==> src/rtl/stage_sequencer.sv <==
// stage_sequencer: multicycle stage sequencer for the RV64 datapath.
// Ports: clk, reset (sync, high), run, opcode, mem_ready -> one-hot stage
//   strobes stateIF..stateWB, halted, mem_err, cycle_count, instr_count.
module stage_sequencer #(
  parameter int CNT_W       = 32,
  parameter int MEM_TIMEOUT = 16
) (
  input  logic             clk,
  input  logic             reset,
  input  logic             run,
  input  logic [6:0]       opcode,
  input  logic             mem_ready,
  output logic             stateIF,
  output logic             stateID,
  output logic             stateEXE,
  output logic             stateMEM,
  output logic             stateWB,
  output logic             halted,
  output logic             mem_err,
  output logic [CNT_W-1:0] cycle_count,
  output logic [CNT_W-1:0] instr_count
);

  localparam int WW = $clog2(MEM_TIMEOUT + 1);
  localparam logic [WW-1:0] WAIT_LAST = WW'(MEM_TIMEOUT - 1);
  localparam logic [CNT_W-1:0] CNT_MAX = {CNT_W{1'b1}};

  typedef enum logic [2:0] {
    S_IDLE, S_IF, S_ID, S_EXE, S_MEM, S_WB, S_HALT
  } state_t;

  typedef enum logic [2:0] {
    C_ALU, C_LOAD, C_STORE, C_BRANCH, C_SYSTEM, C_NOP
  } cls_t;

  state_t        state;
  state_t        nxt;
  cls_t          cls;
  cls_t          cls_id;
  logic [WW-1:0] wait_cnt;
  logic          retire;
  logic          to_err;
  logic          active;

  always_comb begin
    cls_id = C_NOP;
    unique case (1'b1)
      opcode == 7'b0110011,
      opcode == 7'b0010011: cls_id = C_ALU;
      opcode == 7'b0000011: cls_id = C_LOAD;
      opcode == 7'b0100011: cls_id = C_STORE;
      opcode == 7'b1100011: cls_id = C_BRANCH;
      opcode == 7'b1110011: cls_id = C_SYSTEM;
      default:              cls_id = C_NOP;
    endcase
  end

  always_comb begin
    nxt    = state;
    retire = 1'b0;
    to_err = 1'b0;
    case (state)
      S_IDLE: if (run) nxt = S_IF;
      S_IF:   nxt = S_ID;
      S_ID: begin
        case (cls_id)
          C_SYSTEM: nxt = S_HALT;
          C_NOP:    retire = 1'b1;
          default:  nxt = S_EXE;
        endcase
      end
      S_EXE: begin
        case (cls)
          C_LOAD, C_STORE: nxt = S_MEM;
          C_ALU:           nxt = S_WB;
          default:         retire = 1'b1;
        endcase
      end
      S_MEM: begin
        if (mem_ready) begin
          if (cls == C_LOAD) nxt = S_WB;
          else               retire = 1'b1;
        end else if (wait_cnt == WAIT_LAST) begin
          nxt    = S_HALT;
          to_err = 1'b1;
        end
      end
      S_WB:   retire = 1'b1;
      S_HALT: nxt = S_HALT;
      default: nxt = S_IDLE;
    endcase
    // retirement decides between fetching again and parking in IDLE
    if (retire) nxt = run ? S_IF : S_IDLE;
  end

  assign active = (state == S_IF) || (state == S_ID) ||
                  (state == S_EXE) || (state == S_MEM) ||
                  (state == S_WB);

  always_ff @(posedge clk) begin
    if (reset) begin
      state       <= S_IDLE;
      cls         <= C_NOP;
      wait_cnt    <= '0;
      stateIF     <= 1'b0;
      stateID     <= 1'b0;
      stateEXE    <= 1'b0;
      stateMEM    <= 1'b0;
      stateWB     <= 1'b0;
      halted      <= 1'b0;
      mem_err     <= 1'b0;
      cycle_count <= '0;
      instr_count <= '0;
    end else begin
      state    <= nxt;
      stateIF  <= (nxt == S_IF);
      stateID  <= (nxt == S_ID);
      stateEXE <= (nxt == S_EXE);
      stateMEM <= (nxt == S_MEM);
      stateWB  <= (nxt == S_WB);
      halted   <= (nxt == S_HALT);
      if (to_err) mem_err <= 1'b1;
      if (state == S_ID) cls <= cls_id;
      if (state == S_MEM && !mem_ready)
        wait_cnt <= wait_cnt + WW'(1);
      else
        wait_cnt <= '0;
      if (active && cycle_count != CNT_MAX)
        cycle_count <= cycle_count + CNT_W'(1);
      if (retire && instr_count != CNT_MAX)
        instr_count <= instr_count + CNT_W'(1);
    end
  end

endmodule
==> config.mk <==
export PLATFORM = asap7
export DESIGN_NAME = stage_sequencer
export DESIGN_NICKNAME = d
export VERILOG_FILES = /design/src/rtl/stage_sequencer.sv
export SDC_FILE = /design/constraint.sdc
export NUM_CORES = 1
export LEC_CHECK = 0
export BUFFER_PORTS_ARGS = -buffer_cell BUFx4_ASAP7_75t_R
export CAP_MARGIN = 20
export CELL_PAD_IN_SITES_DETAIL_PLACEMENT = 0
export CELL_PAD_IN_SITES_GLOBAL_PLACEMENT = 2
export CORE_UTILIZATION = 36
export CORNER = BC
export DETAILED_ROUTE_END_ITERATION = 8
export GPL_ROUTABILITY_DRIVEN = 0
export PLACE_DENSITY = 0.77
export SYNTH_ARGS = -nofsm -noshare
export SYNTH_HDL_FRONTEND = slang
export SYNTH_SLANG_ARGS = --single-unit
==> constraint.sdc <==
# times in ps, capacitances in fF
create_clock -name clk -period 260 [get_ports clk]
set_input_delay 39 -clock clk [delete_from_list [all_inputs] [get_ports clk]]
set_output_delay 39 -clock clk [all_outputs]
set_load 3 [all_outputs]
==> impl_metrics.json <==
{
  "layout.cells.non_filler": 710,
  "rsz0062_at_grt": "false",
  "post_cts_resized": 0,
  "power.density_mw_per_mm2": 12300,
  "slowest_delay_ps": 52,
  "ys_seq_area_frac": 0.379,
  "min_period_ps": 244,
  "synth_compound_area_frac": 0.170,
  "hpwl_mm": 1.02,
  "hold_class": "primary input to register",
  "ys_async_sr_fraction": 0,
  "synth.area.top_cells": "DFFHQNx1 38%, INVx1 5.8%, OR3x1 5.7%, AND3x1 5.4%, OAI21x1 5.0%",
  "cts.sinks": 82,
  "rows": 48,
  "synth_seq_cells": 82,
  "wl_per_cell_um": 1.89,
  "syn_area_per_cell_um2": 0.123,
  "clockBufferDepth": 2,
  "grt_pass1_wl_mm": 2.16,
  "tightest_slew_ps": 72.1,
  "endpoint_kind": "register",
  "finalWirelength_mm": 1.34,
  "antenna_cells": 0,
  "synth_area_um2": 63.1,
  "hold_ws_ps": 24.3,
  "r2r_end": "instr_count[30]$_SDFFE_PP0P_",
  "power_leakage_nw": 51.6,
  "rr_worst_depth": 7,
  "hold_start": "opcode[4]",
  "holdPathStages": 4,
  "rrSetupSlack_ps": 16,
  "route.m3.wl_um": 625,
  "start_kind": "register",
  "root_buffer": "BUFx4",
  "synthFlopType": "DFFHQNx1",
  "num_vias": 4796,
  "finalSetupViolations": 0,
  "synth_comb_area_leader": "simple AND/OR/NAND/NOR gates",
  "pin_count": 82,
  "finalHoldViolations": 0,
  "status": "complete, no violations",
  "final_cell_mix": "90 x BUFx4, 84 x INVx1, 82 x DFFHQNx1",
  "synth-simple-area-share": 0.335,
  "grt_use_total": 0.0722,
  "drv_slew": 0,
  "drt_first_pass_iters": 4,
  "critical_path_arrival_ps": 279,
  "htreeDepth": 3,
  "drt-m2-wl_um": 570,
  "cts_tree": "built",
  "synth_warnings": 1,
  "drive_above_1_share": 0.349,
  "fin_crit_sh": 0.938,
  "dp_cells": 696,
  "path_clk_slew_ps": 18,
  "gr-total-overflow": 0,
  "worst_path_max_delay_cell": "DFFHQNx1",
  "yosys.area.top_type": "DFFHQNx1",
  "worst-endpoint-required_ps": 295,
  "drt_iter0_markers": 110,
  "critPathMaxFanout": 10,
  "wl_m4_um": 103,
  "ir_worst_vdd_uv": 3670,
  "timing.rr.start": "state[2]$_SDFF_PP0_",
  "synth_top_area_frac": 0.379,
  "synthXorXnorAreaFrac": 0.0287,
  "coreArea_um2": 171,
  "worstSkewPairLatency_ps": 48,
  "ys_types": 39,
  "final_core_util": 0.450,
  "area_growth_pct": 21.9,
  "nNetsFinal": 622,
  "cts_setup_buffers": 0,
  "portBuffers": 81,
  "initial_core_util": 0.369,
  "vias_per_cell": 6.75,
  "hold_buffers": 0,
  "postRouteAntennaNets": 0,
  "worst-setup-path-type": "register to register",
  "clock_skew_ps": 3.38,
  "die_y_um": 15.2,
  "max_freq_mhz": 4100,
  "numCtsBuffers": 9,
  "path_cells": "INVx2 > OR3x1 > AO21x1 > AO21x1 > BUFx3 > OR3x1 > AOI21x1",
  "slew_headroom": 0.775,
  "die-area_um2": 232,
  "hold_path_end": "cls[1]$_SDFFE_PP0P_",
  "synthesis.nets": 523,
  "tns_ps": 0,
  "synth_fa_ha_area_frac": 0,
  "grt_pass1_vias": 4608,
  "syn_inst": 512,
  "max-cap-violations": 0,
  "final_common_cell": "BUFx4",
  "drc": 0,
  "fillCellCount": 892,
  "grt_max_degree": 30,
  "die_x_um": 15.2
}
routing by layer:
metal | GRT usage | vias up | share of wire
M1 | - | 1942 | -
M4 | 0.0266 | 45 | 0.077
M3 | 0.137 | 211 | 0.47
M2 | 0.168 | 2598 | 0.43
M7 | 0 | - | 0
M6 | 0 | 0 | 0
M5 | 0.0218 | 0 | 0.030
layout make-up:
cell class | instances | area (um2) | area share
repair buffers | 110 | 10.8 | 0.140
multi-input cells | 323 | 33.7 | 0.438
inverters | 85 | 3.73 | 0.0485
clock buffers | 14 | 2.01 | 0.0262
well taps | 96 | 2.80 | 0.0364
flip-flops and latches | 82 | 23.9 | 0.311
report_power, final:
part	leakage, nW	switching, mW	internal [mW]
combinational	36.5	0.0524	0.0424
clock	1.73	0.163	0.199
sequential	13.4	0.00553	0.482
total	51.6	0.221	0.724
worst max-delay path, delay by kind of cell, from the launching register on:
kind / cells / cell delay (ps)
compound gates: 3 / 79
flops: 1 / 52
simple gates: 2 / 50
buf+inv: 2 / 46
how the worst max path moves through the flow:
stage / startpoint / to / cells past startpoint
after floorplan: cycle_count[5]$_SDFFE_PP0P_ / cycle_count[22]$_SDFFE_PP0P_ / 7
after global placement: opcode[1] / instr_count[1]$_SDFFE_PP0P_ / 8
after detailed placement: opcode[1] / instr_count[1]$_SDFFE_PP0P_ / 8
after CTS: state[2]$_SDFF_PP0_ / instr_count[30]$_SDFFE_PP0P_ / 7
after global routing: state[2]$_SDFF_PP0_ / instr_count[30]$_SDFFE_PP0P_ / 7
final: state[2]$_SDFF_PP0_ / instr_count[30]$_SDFFE_PP0P_ / 7
metrics by stage:
step | setup WS (ps) | power (mW) | instance area (um2)
final | 16.0 | 0.945 | 76.9
after global routing | 8.26 | 0.968 | 76.9
after detailed placement | 14.9 | 0.602 | 74.9
after CTS | 17.9 | 0.951 | 76.9
after global placement | 16.7 | 0.601 | 74.9
after floorplan | 29.1 | 0.579 | 63.1
kinds of logic after synthesis:
| logic type | after synthesis |
|---|---|
| and+or+nand+nor | 221 |
| buffers and inverters | 107 |
| DFF | 82 |
| xor gates and xnor gates | 11 |
| AOI/OAI and AO/OA | 91 |
registers in the layout, indices dropped and copies added (netlist names):
register,cells
cycle_count,32
instr_count,32
wait_cnt,5
cls,3
state,3
halted,1
mem_err,1
stateEXE,1
stateID,1
stateIF,1
stateMEM,1
stateWB,1
synthesized netlist by cell type, types with 2 or more instances:
cell type and instances:
XNOR2x1 3, BUFx2 16, OR2x2 16, OR2x4 2, INVx1 84, NAND2x1 24
AO21x1 14, NOR3x1 4, AND4x1 3, AOI21x1 11, NOR2x1 17, OR3x1 41
AOI211x1 7, AND3x1 39, AO31x2 2, OR5x1 14, OA211x2 12, BUFx3 4
OR4x2 5, XNOR2x2 7, OAI21x1 27, OA21x2 14, OR4x1 26, DFFHQNx1 82
AND2x2 21, OR3x2 4
Note: power is estimated with default switching activity, not from simulation.
